$ cat config.mk
export PLATFORM = ihp-sg13g2
export DESIGN_NAME = sa_tile_scheduler
export DESIGN_NICKNAME = d
export VERILOG_FILES = /design/src/rtl/sa_sched_pkg.sv /design/src/rtl/sa_tile_counter.sv /design/src/rtl/sa_tile_scheduler.sv
export SDC_FILE = /design/constraint.sdc
export NUM_CORES = 1
export LEC_CHECK = 0
export BUFFER_PORTS_ARGS = -buffer_cell sg13g2_buf_2
export CORE_MARGIN = 20
export CORE_UTILIZATION = 55
export CTS_CLUSTER_DIAMETER = 100
export DETAILED_ROUTE_END_ITERATION = 7
export MAX_ROUTING_LAYER = Metal4
export PLACE_DENSITY_LB_ADDON = 0.25
export SLEW_MARGIN = 20
export SYNTH_ARGS = -nofsm -noshare
export SYNTH_HDL_FRONTEND = slang
export SYNTH_SLANG_ARGS = --single-unit
$ cat constraint.sdc
create_clock -name i_clk -period 3.61 [get_ports i_clk]
set_clock_uncertainty 0.1 [all_clocks]
set_input_delay 0.722 -clock i_clk [delete_from_list [all_inputs] [get_ports i_clk]]
set_output_delay 0.722 -clock i_clk [all_outputs]
set_load 0.05 [all_outputs]
$ cat src/rtl/sa_sched_pkg.sv
// Shared types and defaults for the systolic-array tile scheduler.
package sa_sched_pkg;
  localparam int TILE            = 32;
  localparam int DIM_W_DEF       = 6;
  localparam int ADDR_W_DEF      = 12;
  localparam int TIMEOUT_CYC_DEF = 1024;

  typedef enum logic [2:0] {IDLE, LOAD, COMPUTE, WB, DONE} state_t;
endpackage

$ cat src/rtl/sa_tile_counter.sv
// Nested m/n/k tile counter (k innermost) with registered A/B/C tile indices.
module sa_tile_counter import sa_sched_pkg::*; #(
  parameter int DIM_W  = DIM_W_DEF,
  parameter int ADDR_W = ADDR_W_DEF
) (
  input  logic              clk,
  input  logic              rst,
  input  logic              clr,
  input  logic [DIM_W-1:0]  m_tiles,
  input  logic [DIM_W-1:0]  k_tiles,
  input  logic [DIM_W-1:0]  n_tiles,
  input  logic              inc_k,
  input  logic              inc_tile,
  output logic              k_first,
  output logic              k_last,
  output logic              tile_last,
  output logic [ADDR_W-1:0] a_idx,
  output logic [ADDR_W-1:0] b_idx,
  output logic [ADDR_W-1:0] c_idx
);
  logic [DIM_W-1:0]  m_cfg, k_cfg, n_cfg;
  logic [DIM_W-1:0]  m, n, k;
  logic [DIM_W-1:0]  m_nx, n_nx, k_nx;
  logic [ADDR_W-1:0] a_nx, b_nx, c_nx;
  logic              m_last, n_last;

  assign k_first   = (k == '0);
  assign k_last    = (k == k_cfg - DIM_W'(1));
  assign n_last    = (n == n_cfg - DIM_W'(1));
  assign m_last    = (m == m_cfg - DIM_W'(1));
  assign tile_last = m_last && n_last;

  always_comb begin
    m_nx = m;
    n_nx = n;
    k_nx = k;
    if (clr) begin
      m_nx = '0;
      n_nx = '0;
      k_nx = '0;
    end else if (inc_k) begin
      k_nx = k + DIM_W'(1);
    end else if (inc_tile) begin
      k_nx = '0;
      if (n_last) begin
        n_nx = '0;
        if (!m_last) m_nx = m + DIM_W'(1);
      end else begin
        n_nx = n + DIM_W'(1);
      end
    end
  end

  // Indices follow the next counter values so they land with the request pulse.
  always_comb begin
    a_nx = ADDR_W'(m_nx) * ADDR_W'(k_cfg) + ADDR_W'(k_nx);
    b_nx = ADDR_W'(k_nx) * ADDR_W'(n_cfg) + ADDR_W'(n_nx);
    c_nx = ADDR_W'(m_nx) * ADDR_W'(n_cfg) + ADDR_W'(n_nx);
  end

  always_ff @(posedge clk) begin
    if (clr) begin
      m_cfg <= m_tiles;
      k_cfg <= k_tiles;
      n_cfg <= n_tiles;
    end
  end

  always_ff @(posedge clk) begin
    if (rst) begin
      m     <= '0;
      n     <= '0;
      k     <= '0;
      a_idx <= '0;
      b_idx <= '0;
      c_idx <= '0;
    end else begin
      m     <= m_nx;
      n     <= n_nx;
      k     <= k_nx;
      a_idx <= a_nx;
      b_idx <= b_nx;
      c_idx <= c_nx;
    end
  end
endmodule

$ cat src/rtl/sa_tile_scheduler.sv
// Tiled GEMM sequencer: drives operand load, array valid/accumulate and C-tile
// writeback in m/n/k loop order.
module sa_tile_scheduler import sa_sched_pkg::*; #(
  parameter int DIM_W       = DIM_W_DEF,
  parameter int ADDR_W      = ADDR_W_DEF,
  parameter int TIMEOUT_CYC = TIMEOUT_CYC_DEF
) (
  input  logic              i_clk,
  input  logic              i_rst,
  input  logic              i_start,
  input  logic [DIM_W-1:0]  i_m_tiles,
  input  logic [DIM_W-1:0]  i_k_tiles,
  input  logic [DIM_W-1:0]  i_n_tiles,
  output logic              o_busy,
  output logic              o_done,
  output logic              o_err,
  output logic              o_load_start,
  output logic [ADDR_W-1:0] o_a_tile_idx,
  output logic [ADDR_W-1:0] o_b_tile_idx,
  input  logic              i_load_done,
  output logic              o_sa_valid,
  input  logic              i_sa_valid_result,
  output logic              o_acc_en,
  output logic              o_acc_first,
  output logic              o_wb_start,
  output logic [ADDR_W-1:0] o_c_tile_idx,
  input  logic              i_wb_done
);
  localparam int TW = $clog2(TIMEOUT_CYC + 1);

  state_t        state;
  logic [TW-1:0] tcnt;
  logic          start_ok, dim_zero, inc_k, inc_tile;
  logic          k_first, k_last, tile_last;

  // DONE already has busy low, so a start landing there is taken too.
  assign start_ok = i_start && (state == IDLE || state == DONE);
  assign dim_zero = (i_m_tiles == '0) || (i_k_tiles == '0) || (i_n_tiles == '0);
  assign inc_k    = (state == COMPUTE) && i_sa_valid_result && !k_last;
  assign inc_tile = (state == WB) && i_wb_done;

  assign o_acc_en    = (state == COMPUTE) && i_sa_valid_result;
  assign o_acc_first = o_acc_en && k_first;

  sa_tile_counter #(.DIM_W(DIM_W), .ADDR_W(ADDR_W)) u_cnt (
    .clk       (i_clk),
    .rst       (i_rst),
    .clr       (start_ok),
    .m_tiles   (i_m_tiles),
    .k_tiles   (i_k_tiles),
    .n_tiles   (i_n_tiles),
    .inc_k     (inc_k),
    .inc_tile  (inc_tile),
    .k_first   (k_first),
    .k_last    (k_last),
    .tile_last (tile_last),
    .a_idx     (o_a_tile_idx),
    .b_idx     (o_b_tile_idx),
    .c_idx     (o_c_tile_idx)
  );

  always_ff @(posedge i_clk) begin
    if (i_rst) begin
      state        <= IDLE;
      tcnt         <= '0;
      o_busy       <= 1'b0;
      o_done       <= 1'b0;
      o_err        <= 1'b0;
      o_load_start <= 1'b0;
      o_sa_valid   <= 1'b0;
      o_wb_start   <= 1'b0;
    end else begin
      o_done       <= 1'b0;
      o_load_start <= 1'b0;
      o_sa_valid   <= 1'b0;
      o_wb_start   <= 1'b0;
      case (state)
        IDLE, DONE: begin
          state <= IDLE;
          if (start_ok) begin
            o_err <= 1'b0;
            if (dim_zero) begin
              state  <= DONE;
              o_done <= 1'b1;
              o_err  <= 1'b1;
              o_busy <= 1'b0;
            end else begin
              state        <= LOAD;
              o_load_start <= 1'b1;
              o_busy       <= 1'b1;
            end
          end
        end
        LOAD: begin
          // A done coinciding with the request pulse belongs to no request.
          if (!o_load_start && i_load_done) begin
            state      <= COMPUTE;
            o_sa_valid <= 1'b1;
            tcnt       <= '0;
          end
        end
        COMPUTE: begin
          if (i_sa_valid_result) begin
            if (!k_last) begin
              state        <= LOAD;
              o_load_start <= 1'b1;
            end else begin
              state      <= WB;
              o_wb_start <= 1'b1;
            end
          end else if (tcnt == TW'(TIMEOUT_CYC - 1)) begin
            state  <= DONE;
            o_done <= 1'b1;
            o_err  <= 1'b1;
            o_busy <= 1'b0;
          end else begin
            tcnt <= tcnt + TW'(1);
          end
        end
        WB: begin
          if (i_wb_done) begin
            if (tile_last) begin
              state  <= DONE;
              o_done <= 1'b1;
              o_busy <= 1'b0;
            end else begin
              state        <= LOAD;
              o_load_start <= 1'b1;
            end
          end
        end
        default: state <= IDLE;
      endcase
    end
  end
endmodule
==> metrics.md, run 1 <==
| Metric | Value |
|---|---|
| Synthesized area | 21280 µm² |
| Setup violators final | 11 |
| Via density | approximately 6.3 |
| Max-fanout violation count | 1 |
| Clk slew on worst S/H paths | 0.03 ns |
| CTS Buf Count | 17 |
| Syn avg cell area | approximately 12 µm² |
| Sw Pwr | 0.001257 W |
| Hold path start | o_err$_SDFFE_PP0P_ |
| Critical Path Slowest Stage Cell | or4_1 |
| Worst hold slack | ~0.19 ns |
| Clock root buffer | buf_8 |
| CTS tree | done |
| Largest net degree at the start of global routing | 17 |
| Buf/Inv on CP | 6 |
| HPWL after DPL | ~46 mm |
| Remaining DRCs | 0 |
| Nature of the critical path endpoint | register |
| GP Congestion | 0.7399 |
| Share of layout cells above drive strength 1 | 9.606% |
| Worst slew margin | 85.72% |
| Max-Cap Viols | 0 |
| Detailed Routing Iterations Pass 1 | 7 |
| Cell mode on critical path | xnor2_1 |
| Clock Path Buffers | 2 |
| Hold depth | 2 |
| Final std cells w/o fill | 2363 |
| Worst path max stage delay | 0.28 ns |
| Multi-input gate area | 14550 µm² |
| Critical path type | reg2reg |
| Post-layout minimum cycle time | 3.806 ns |
| Grt ovf | 0 |
| Required @ worst endpoint | roughly 3.7 ns |
| Seq/Total Area, Yosys | 21.18% |
| Seq pwr share | 41.4% |
| Ant diodes | 0 |
| Max Clk Rate | 262.7 MHz |
| Critical path launch point type | register |
| Vias in the first global route | 13.70k |
| Die width | 236.7 µm |
| Max Slew Vio Count | 0 |
| Final hold vios | 0 |
| Metal3 wire len | 24.24 mm |
| Hold Crit Class | reg2reg |
| DRT Wirelength | 57.95 mm |
| Routed length on Metal4 | 6.689 mm |
| Status | complete, but fails checks |
| 1st-iter DRT viols | 1167 |
| Die area | 56030 µm² |
| Final Total Pwr | between 0.003 and 0.004 W |
| Power per cell area | 145.7 nW/µm² |
| Yosys reg bits | 92 |
| Per-cell routed wire length | roughly 25 µm |
| CP max FO | 5 |
| RSZ-0062 raised after global routing | true |
| Worst EP arrival | around 3.9 ns |
| Initial Util | 56.23% |
| Worst r2r path cells | 24 |
| Dpl cell area | 24680 µm² |
| Clock power frac | between 20% and 30% |
| Int Power | roughly 0.0026 W |
| Vias | ~15k |
| Register Area | 4518 µm² |
| Leak | 840.2 nW |
| Final nets | 2385 |
| Metal2 WL | 27.02 mm |
| Tapcell Cnt | 0 |
| GR Util All Layers | between 10% and 20% |
| # fillers | 2067 |
| Antenna Nets Post-Route | 0 |
| Worst Max-Slew Pin Slew | 0.3580 ns |
| Setup crit start | u_cnt.n_cfg[3]$_DFFE_PP_ |
| CTS H-tree lvls | 4 |
| Switching share of power | about a third |
| CP top delay family | simple AND/OR/NAND/NOR gates |
| Fin area | 26200 µm² |
| Failing checks | max-fanout violations, negative setup slack |
| Area of the core | 37850 µm² |
| Cell Chain, Critical Path | nor4_2 > xnor2_1 > a221oi_1 > buf_2 > buf_1 > or4_1 > nor3_2 > buf_2 > buf_8 > and2_1 > mux2_1 > a221oi_1 > nand2b_1 > xnor2_1 > buf_2 > xnor2_1 > a221oi_1 > nor2_1 > o21ai_1 > nand3_1 > buf_1 > a22oi_1 > xnor2_1 > nor2_1 |
| Buffers added on ports | 67 |
| Skew-Pair Late Insertion Delay | about 0.31 ns |
| DIE HEIGHT | between 200 and 250 µm |
| Ys Warns | 1 |
| Final Cycle Share | 105.4% |
| Global-route wire length before repair | a little under 90 mm |
| Gate power share | between 30% and 40% |
| Worst vdd ir | 7.431 mV |
| Area Growth Syn to Fin | 23.12% |
| Row cnt | approximately 50 |
| Clock tree sinks | 92 |
| I/O pins | 68 |
| Post-Syn Instances | roughly 1.8k |
| Final core occ | around 70% |
| Ys flop type | dfrbpq_1 |
| Slack of the critical path | -0.1962 ns |
| Placed Instances | 2282 |
| WP depth | 24 |
| Yosys cell types | 36 |
| Initial antenna violation count | 0 |
| R2r startpoint | u_cnt.n_cfg[3]$_DFFE_PP_ |
cells in the mapped netlist, drive strengths merged (39+ instances only):
| cell type | instances | area [µm²] |
|---|---|---|
| inv | 55 | 301.2 |
| o21ai | 161 | 1461 |
| nor3 | 60 | 580.6 |
| nor2 | 219 | 1597 |
| a221oi | 44 | 638.7 |
| and2 | 45 | 408.2 |
| a21oi | 147 | 1355 |
| xnor2 | 126 | 1829 |
| buf | 236 | 2097 |
| dfrbpq | 92 | 4507 |
| a22oi | 40 | 433.9 |
| nand4 | 39 | 424.6 |
| nand2b | 40 | 362.9 |
| a21o | 47 | 596.9 |
| nand3 | 71 | 644.1 |
| nand2 | 178 | 1299 |
metrics by stage:
| stage | setup WS, ns | TNS [ns] |
|---|---|---|
| floorplan | 0.02671 | 0 |
| global placement | -0.1255 | -0.6878 |
| detailed placement | -0.2273 | -2.189 |
| CTS | -0.009988 | -0.009988 |
| global route | -0.3955 | -4.099 |
| finish | -0.1962 | -1.180 |
placed cells by master (no fill, tap or decap), types with 2 or more instances in the layout:
| cell | Yosys | final |
|---|---|---|
| a221oi_1 | 44 | 44 |
| and2_1 | 45 | 45 |
| buf_8 | 6 | 11 |
| a22oi_1 | 40 | 40 |
| buf_16 | 0 | 16 |
| nor4_1 | 24 | 19 |
| nand2_2 | 2 | 6 |
| a21o_1 | 47 | 47 |
| xnor2_1 | 126 | 126 |
| buf_4 | 25 | 8 |
| a21oi_2 | 4 | 14 |
| inv_2 | 1 | 2 |
| and4_1 | 7 | 7 |
| dfrbpq_2 | 0 | 6 |
| or4_1 | 14 | 14 |
| nor2b_1 | 21 | 20 |
| nor3_2 | 5 | 8 |
| o21ai_1 | 161 | 161 |
| tiehi | 1 | 92 |
| and3_1 | 19 | 18 |
| nand4_1 | 39 | 39 |
| or2_1 | 24 | 23 |
| nor2_2 | 2 | 10 |
| nand3_1 | 71 | 71 |
| or3_1 | 15 | 15 |
| nand2_1 | 176 | 172 |
| buf_2 | 58 | 131 |
| buf_1 | 147 | 531 |
| a21oi_1 | 143 | 133 |
| nand2b_1 | 40 | 40 |
| xor2_1 | 35 | 35 |
| dfrbpq_1 | 92 | 86 |
| mux2_1 | 30 | 30 |
| nand3b_1 | 10 | 10 |
| nor4_2 | 7 | 12 |
| inv_1 | 54 | 57 |
| nor2_1 | 217 | 209 |
| nor3_1 | 55 | 52 |
power groups by stage:
stage	registers, W	logic [W]	clock network [W]
3_5_place_dp	0.00158	0.00109	0
2_1_floorplan	0.00155	0.000755	0
6_report	0.00158	0.00120	0.00104
5_1_grt	0.00159	0.00128	0.00109
3_3_place_gp	0.00158	0.00107	0
4_1_cts	0.00157	0.00112	0.00105
routing by layer:
metal   share of wire [%]  GRT usage (%)  up-vias
Metal4                 12          1.663        0
Metal5                  0              -        -
Metal3                 42          20.43     1022
Metal2                 47          33.33     6586
Metal1                  -              -     7242
state kept, by name, summed over array words and instances (netlist names), 3 cells and up:
signal / cells
state: 3
tcnt: 11
u_cnt.a_idx: 12
u_cnt.b_idx: 12
u_cnt.c_idx: 12
u_cnt.k: 6
u_cnt.k_cfg: 6
u_cnt.m: 6
u_cnt.m_cfg: 6
u_cnt.n: 6
u_cnt.n_cfg: 6
final timing paths:
check / endpoint / slack [ns]
worst min-delay path: o_err$_SDFFE_PP0P_ / 0.19
worst max register to register: u_cnt.c_idx[9]$_SDFF_PP0_ / -0.20
worst max-delay path: u_cnt.c_idx[9]$_SDFF_PP0_ / -0.20
worst min register to register: o_err$_SDFFE_PP0P_ / 0.19
cells by family after synthesis:
group	after synthesis	synth area share, %
XOR/XNOR	161	10.98
flip-flops	92	21.18
AND/OR/NAND/NOR	793	32.90
multiplexers	30	2.558
other	1	0.03410
buffers and inverters	291	11.27
AO/OA/AOI/OAI	439	21.08
worst register-to-register path, stage by stage (launching register included):
cell and delay [ns]:
dfrbpq_1 0.22, nor4_2 0.22, xnor2_1 0.15, a221oi_1 0.09, buf_2 0.13, buf_1 0.08
or4_1 0.28, nor3_2 0.14, buf_2 0.15, buf_8 0.10, and2_1 0.13, mux2_1 0.19
a221oi_1 0.14, nand2b_1 0.14, xnor2_1 0.15, buf_2 0.13, xnor2_1 0.10, a221oi_1 0.21
nor2_1 0.10, o21ai_1 0.13, nand3_1 0.19, buf_1 0.13, a22oi_1 0.12, xnor2_1 0.12
nor2_1 0.04
timing repair:
action                     4_1_cts  5_1_grt
setup buffers                   21       39
hold endpoints to repair         0        0
pin swaps                       27       85
resized for setup               16       57
setup endpoints to repair       11       17
hold buffers                     0        0
area by class of cell:
| cell class | instances | share of cell area [%] |
|---|---|---|
| inverter | 55 | 1.156 |
| multi-input combinational | 1423 | 55.53 |
| tie | 92 | 2.548 |
| clock inverter | 4 | 0.08309 |
| sequential | 92 | 17.24 |
| timing repair buffer | 680 | 20.59 |
| clock buffer | 17 | 2.860 |
Power figures use the tool's default switching activity.
==> run 2, diff against run 1 <==
--- a/config.mk
+++ b/config.mk
@@ -12,6 +12,7 @@
 export DETAILED_ROUTE_END_ITERATION = 7
 export MAX_ROUTING_LAYER = Metal4
 export PLACE_DENSITY_LB_ADDON = 0.25
+export REMOVE_ABC_BUFFERS = 1
 export SLEW_MARGIN = 20
 export SYNTH_ARGS = -nofsm -noshare
 export SYNTH_HDL_FRONTEND = slang
==> run 2 against run 1 <==
Compared with the run above:
- the run still ends with max-fanout violations, negative setup slack unresolved
- via count is 1.8% higher
- first-iteration DRC count is 18% higher
- die area stayed put
- clock power hardly changed
- combinational power hardly changed
- sequential share of layout area is 0.24 points lower
- total power hardly changed
- clock-buffer cell count stayed put
- hold slack better by 0.0061 ns
- non-clock buffer count is 47 higher
- largest cell class unchanged
==> metrics.md, run 2 (synthesis results as in run 1) <==
| Metric | Value |
|---|---|
| Initial antenna violation count | 0 |
| Worst slew margin | 83.37% |
| Die width | 236.7 µm |
| Required @ worst endpoint | 3.68 ns |
| Clock tree sinks | 92 |
| CTS tree | done |
| Placed Instances | 2291 |
| Clock root buffer | buf_8 |
| Failing checks | max-fanout violations, negative setup slack |
| RSZ-0062 raised after global routing | true |
| Max Slew Vio Count | 0 |
| Ant diodes | 0 |
| Max-fanout violation count | 1 |
| Nature of the critical path endpoint | register |
| Vias in the first global route | between 10k and 15k |
| Setup violators final | 10 |
| Dpl cell area | roughly 25000 µm² |
| DIE HEIGHT | 236.7 µm |
| Antenna Nets Post-Route | 0 |
| Area Growth Syn to Fin | 25.24% |
| I/O pins | 68 |
| Final nets | between 2k and 2.5k |
| Final hold vios | 0 |
| Die area | around 56000 µm² |
| Status | complete, but fails checks |
| Final Cycle Share | 104.8% |
| Fin area | 26660 µm² |
| Tapcell Cnt | 0 |
| Final std cells w/o fill | 2410 |
| Skew-Pair Late Insertion Delay | 0.31 ns |
| Buffers added on ports | 67 |
| Commonest non-fill, non-tap cell in the layout | buf_1 |
| Per-cell routed wire length | 24.28 µm |
| Max Clk Rate | 264.4 MHz |
| Row cnt | a little over 50 |
| GP Congestion | between 0.6 and 0.7 |
| Vias | 15.11k |
| Post-layout minimum cycle time | 3.782 ns |
| 1st-iter DRT viols | 1381 |
| Area of the core | between 30000 and 40000 µm² |
| Worst EP arrival | 3.86 ns |
| Clock Path Buffers | 2 |
| Via density | 6.271 |
| Critical path type | reg2reg |
| GR Util All Layers | 18.56% |
| Grt ovf | 0 |
| Worst hold slack | slightly below 0.2 ns |
| Global-route wire length before repair | 88.34 mm |
| Initial Util | 56.23% |
| Worst vdd ir | around 2.7 mV |
| Hold Crit Class | reg2reg |
| Max-Cap Viols | 0 |
| Slack of the critical path | -0.1716 ns |
| Leak | 824.0 nW |
| Final Total Pwr | 0.003816 W |
| HPWL after DPL | about 46 mm |
| Worst r2r path cells | 24 |
| Detailed Routing Iterations Pass 1 | 5 |
| Clk slew on worst S/H paths | around 0.03 ns |
| Hold depth | 2 |
| CTS Buf Count | 17 |
| Most frequent cells in the layout | 554 x buf_1, 208 x nor2_1, 173 x nand2_1 |
| Largest net degree at the start of global routing | 17 |
| Remaining DRCs | 0 |
| Share of layout cells above drive strength 1 | 11.12% |
| CTS H-tree lvls | 4 |
| Worst Max-Slew Pin Slew | 0.4169 ns |
| Critical path launch point type | register |
| Power per cell area | 143.1 nW/µm² |
| DRT Wirelength | 58.51 mm |
| CP max FO | 6 |
| DP Worst Slack | -0.2841 ns |
| Largest regs | u_cnt.a_idx (12), u_cnt.b_idx (12), u_cnt.c_idx (12) |
[run 2: cell count changes in the layout (fill, tap and decap cells not counted), sizes merged]
cell	previous run	this run
buf	697	744
[run 2: critical path, cell delays in order (launching register included)]
cell and delay, ns:
dfrbpq_2 0.20, or4_1 0.22, nor4_2 0.13, a221oi_1 0.09
buf_8 0.12, buf_8 0.08, nor4_2 0.24, buf_1 0.13
nand3_1 0.14, buf_1 0.12, o21ai_1 0.11, a22oi_1 0.10
xor2_1 0.14, xor2_1 0.18, xor2_1 0.23, buf_1 0.13
mux2_1 0.17, a221oi_1 0.22, nor2_1 0.08, o21ai_1 0.13
nand3_1 0.11, buf_4 0.12, a221oi_1 0.16, or2_1 0.13
a221oi_1 0.06
[run 2: repair_timing]
item                       4_1_cts  5_1_grt
hold buffers                     0        0
pin swaps                       56       89
gates resized for setup         21       76
setup endpoints to repair       12       18
setup buffers                   38       67
[run 2: layer usage]
metal | track usage, % | wire length, µm | vias to the layer above
Metal4 | 1.561 | 6947 | 0
Metal2 | 33.92 | 27550 | 6690
Metal3 | 19.86 | 24010 | 1087
Metal5 | - | 0 | -
Metal1 | - | - | 7337
[run 2: worst paths after layout]
kind	from	end	slack (ns)
worst max-delay path	u_cnt.n_cfg[0]$_DFFE_PP_	u_cnt.c_idx[11]$_SDFF_PP0_	-0.17
worst min-delay path	tcnt[10]$_SDFFE_PP0P_	tcnt[10]$_SDFFE_PP0P_	0.20
worst max register to register	u_cnt.n_cfg[0]$_DFFE_PP_	u_cnt.c_idx[11]$_SDFF_PP0_	-0.17
worst min register to register	tcnt[10]$_SDFFE_PP0P_	tcnt[10]$_SDFFE_PP0P_	0.20
[run 2: area by class of cell]
class                           count  area (µm²)
Clock buffer                       17       749.3
Multi-Input combinational cell   1423       14580
Sequential cell                    92        4532
Timing Repair Buffer              727        5806
Inverter                           55       301.2
Clock inverter                      4       21.77
Fill cell                        2012       11190
Tie cell                           92       667.7
[run 2: metrics by stage]
stage / TNS, ns / util (%)
6_report: -1.124 / 70.43
5_1_grt: -4.368 / 70.43
4_1_cts: -0.02819 / 68.53
3_5_place_dp: -2.685 / 65.50
3_3_place_gp: -0.9118 / 65.50
2_1_floorplan: -10.29 / -
[run 2: power breakdown]
group | internal [W] | switching, W | total (W)
Clock | 0.000667 | 0.000353 | 0.00102
Sequential | 0.00151 | 0.0000793 | 0.00159
Combinational | 0.000410 | 0.000797 | 0.00121
==> run 3, diff against run 2 <==
--- a/config.mk
+++ b/config.mk
@@ -7,12 +7,11 @@
 export LEC_CHECK = 0
 export BUFFER_PORTS_ARGS = -buffer_cell sg13g2_buf_2
 export CORE_MARGIN = 20
-export CORE_UTILIZATION = 55
+export CORE_UTILIZATION = 50
 export CTS_CLUSTER_DIAMETER = 100
 export DETAILED_ROUTE_END_ITERATION = 7
 export MAX_ROUTING_LAYER = Metal4
 export PLACE_DENSITY_LB_ADDON = 0.25
-export REMOVE_ABC_BUFFERS = 1
 export SLEW_MARGIN = 20
 export SYNTH_ARGS = -nofsm -noshare
 export SYNTH_HDL_FRONTEND = slang
==> run 3 against run 2 <==
Compared with the run above:
- the flow still finishes with violations (max-fanout violations, negative setup slack)
- via count shrank 0.74%
- clock-buffer cell count stayed put
- sequential power is essentially flat
- sequential cell count is the same
- routed wire length up 1.2%
- core utilization decreased by 5.7 points
- worst setup slack gained 0.031 ns
- die area rose by 8.3%
- combinational power hardly changed
- non-clock buffer count rose by 14
- largest power group unchanged
==> metrics.md, run 3 (synthesis results as in run 1) <==
| Metric | Value |
|---|---|
| Worst vdd ir | 9.987 mV |
| Slack of the critical path | -0.1404 ns |
| Clock root buffer | buf_8 |
| Critical path type | reg2reg |
| Commonest non-fill, non-tap cell in the layout | buf_1 |
| Row cnt | 53 |
| Global-route wire length before repair | 90.91 mm |
| HPWL after DPL | between 40 and 50 mm |
| Remaining DRCs | 0 |
| Max-Cap Viols | 0 |
| CTS tree | done |
| Power per cell area | between 100 and 150 nW/µm² |
| CTS H-tree lvls | 4 |
| Vias in the first global route | ~14k |
| WP depth | 25 |
| Multi-input gate area | roughly 15000 µm² |
| Final std cells w/o fill | approximately 2.4k |
| Most frequent cells in the layout | 574 x buf_1, 208 x nor2_1, 172 x nand2_1 |
| Worst Max-Slew Pin Slew | 0.3781 ns |
| Register Area | around 4500 µm² |
| Critical Path Slowest Stage Cell | xor2_1 |
| Largest net degree at the start of global routing | 17 |
| Leak | 1031 nW |
| Setup violators final | 10 |
| Ant diodes | 0 |
| Max Slew Vio Count | 0 |
| CP max FO | 6 |
| CP top delay family | XOR/XNOR gates |
| Per-cell routed wire length | 24.42 µm |
| Max Clk Rate | 266.6 MHz |
| Detailed Routing Iterations Pass 1 | 5 |
| DP Worst Slack | -0.2396 ns |
| Buffers added on ports | 67 |
| Cell mode on critical path | buf_2 |
| Hold path start | o_err$_SDFFE_PP0P_ |
| Share of layout cells above drive strength 1 | 10.48% |
| Hold Path End | o_err$_SDFFE_PP0P_ |
| Routed length on Metal4 | 6.423 mm |
| Vias | around 15k |
| Final Cycle Share | 103.9% |
| Placed Instances | 2290 |
| Critical path launch point type | register |
| Worst r2r path cells | 25 |
| R2r startpoint | u_cnt.n_cfg[2]$_DFFE_PP_ |
| Die width | 246.3 µm |
| Die area | 60670 µm² |
| GP Congestion | 0.6889 |
| Nature of the critical path endpoint | register |
| Clock tree sinks | 92 |
| Final Total Pwr | 0.003807 W |
| Worst slew margin | 84.92% |
| Setup Total Neg Slack | -0.9399 ns |
| Via density | 6.189 |
| Initial antenna violation count | 0 |
| Grt ovf | 0 |
| Final hold vios | 0 |
| DIE HEIGHT | 246.3 µm |
| Hold depth | 2 |
| Metal2 WL | 27.66 mm |
| Final nets | 2446 |
| Max-fanout violation count | 1 |
| Area Growth Syn to Fin | 25.51% |
| Status | complete, but fails checks |
| Area of the core | 41250 µm² |
| CTS Buf Count | 17 |
| Hold Crit Class | reg2reg |
| RR Endpoint | u_cnt.a_idx[8]$_SDFF_PP0_ |
| Post-layout minimum cycle time | 3.750 ns |
| I/O pins | 68 |
| Largest regs | u_cnt.a_idx (12), u_cnt.b_idx (12), u_cnt.c_idx (12) |
| DRT Wirelength | between 50 and 60 mm |
| Initial Util | between 50% and 60% |
| Worst path max stage delay | around 0.23 ns |
| Tapcell Cnt | 0 |
| Metal3 wire len | 25.11 mm |
| Clk slew on worst S/H paths | 0.04 ns |
| GR Util All Layers | 17.41% |
| Buf/Inv on CP | 6 |
| Clock Path Buffers | 2 |
| R2R Setup Slk | -0.14 ns |
| # fillers | 2286 |
| 1st-iter DRT viols | 1190 |
| Failing checks | max-fanout violations, negative setup slack |
| Worst EP arrival | 3.84 ns |
| Skew-Pair Late Insertion Delay | 0.31 ns |
| RSZ-0062 raised after global routing | true |
| Required @ worst endpoint | between 3 and 4 ns |
| Antenna Nets Post-Route | 0 |
[run 3: cell count changes in the layout (fill, tap and decap cells not counted), sizes merged]
| cell | previous run | this run |
|---|---|---|
| buf | 744 | 758 |
[run 3: metrics by stage]
step	cell area, µm²	hold WS [ns]	util, %
after global placement	24700	0.1802	59.87
after global routing	26710	0.2073	64.75
after detailed placement	24710	0.1832	59.89
after CTS	26030	0.1916	63.09
final	26710	0.1883	64.75
after floorplan	21940	0.1663	-
[run 3: repair_timing]
| item | CTS | global route |
|---|---|---|
| hold buffers | 0 | 0 |
| pin swaps | 57 | 106 |
| setup buffers | 61 | 61 |
| gates resized for setup | 29 | 64 |
| setup endpoints to repair | 13 | 18 |
[run 3: report_power, final]
group / internal (W) / switching [W]
combinational: 0.000382 / 0.000805
sequential: 0.00151 / 0.0000751
clock: 0.000668 / 0.000370
total: 0.00256 / 0.00125
[run 3: layer usage]
metal,GRT usage (%),up-vias,part of all wire (%)
Metal3,19.21,965,42
Metal5,-,-,0
Metal1,-,7369,-
Metal2,31.30,6668,47
Metal4,1.215,0,11
[run 3: worst max path at each step]
stage | from | to | slack, ns
after floorplan | i_wb_done | u_cnt.a_idx[10]$_SDFF_PP0_ | 0.03
after global placement | i_wb_done | u_cnt.a_idx[10]$_SDFF_PP0_ | -0.19
after detailed placement | i_wb_done | u_cnt.a_idx[8]$_SDFF_PP0_ | -0.24
after CTS | u_cnt.n_cfg[0]$_DFFE_PP_ | u_cnt.a_idx[8]$_SDFF_PP0_ | -0.002
after global routing | u_cnt.n_cfg[2]$_DFFE_PP_ | u_cnt.a_idx[8]$_SDFF_PP0_ | -0.41
final | u_cnt.n_cfg[2]$_DFFE_PP_ | u_cnt.a_idx[8]$_SDFF_PP0_ | -0.14
[run 3: tightest hold or removal path, delay by kind of cell (launching register included)]
family	cells	cell delay [ns]
AOI/OAI and AO/OA	1	0.05
DFF	1	0.17
and+or+nand+nor	1	0.03
[run 3: cell type report]
cell class | instances | share of cell area (%)
Multi-Input combinational cell | 1423 | 54.58
Timing Repair Buffer | 741 | 21.97
Sequential cell | 92 | 16.93
Clock buffer | 17 | 2.805
Tie cell | 92 | 2.500
Inverter | 55 | 1.128
Clock inverter | 4 | 0.08151
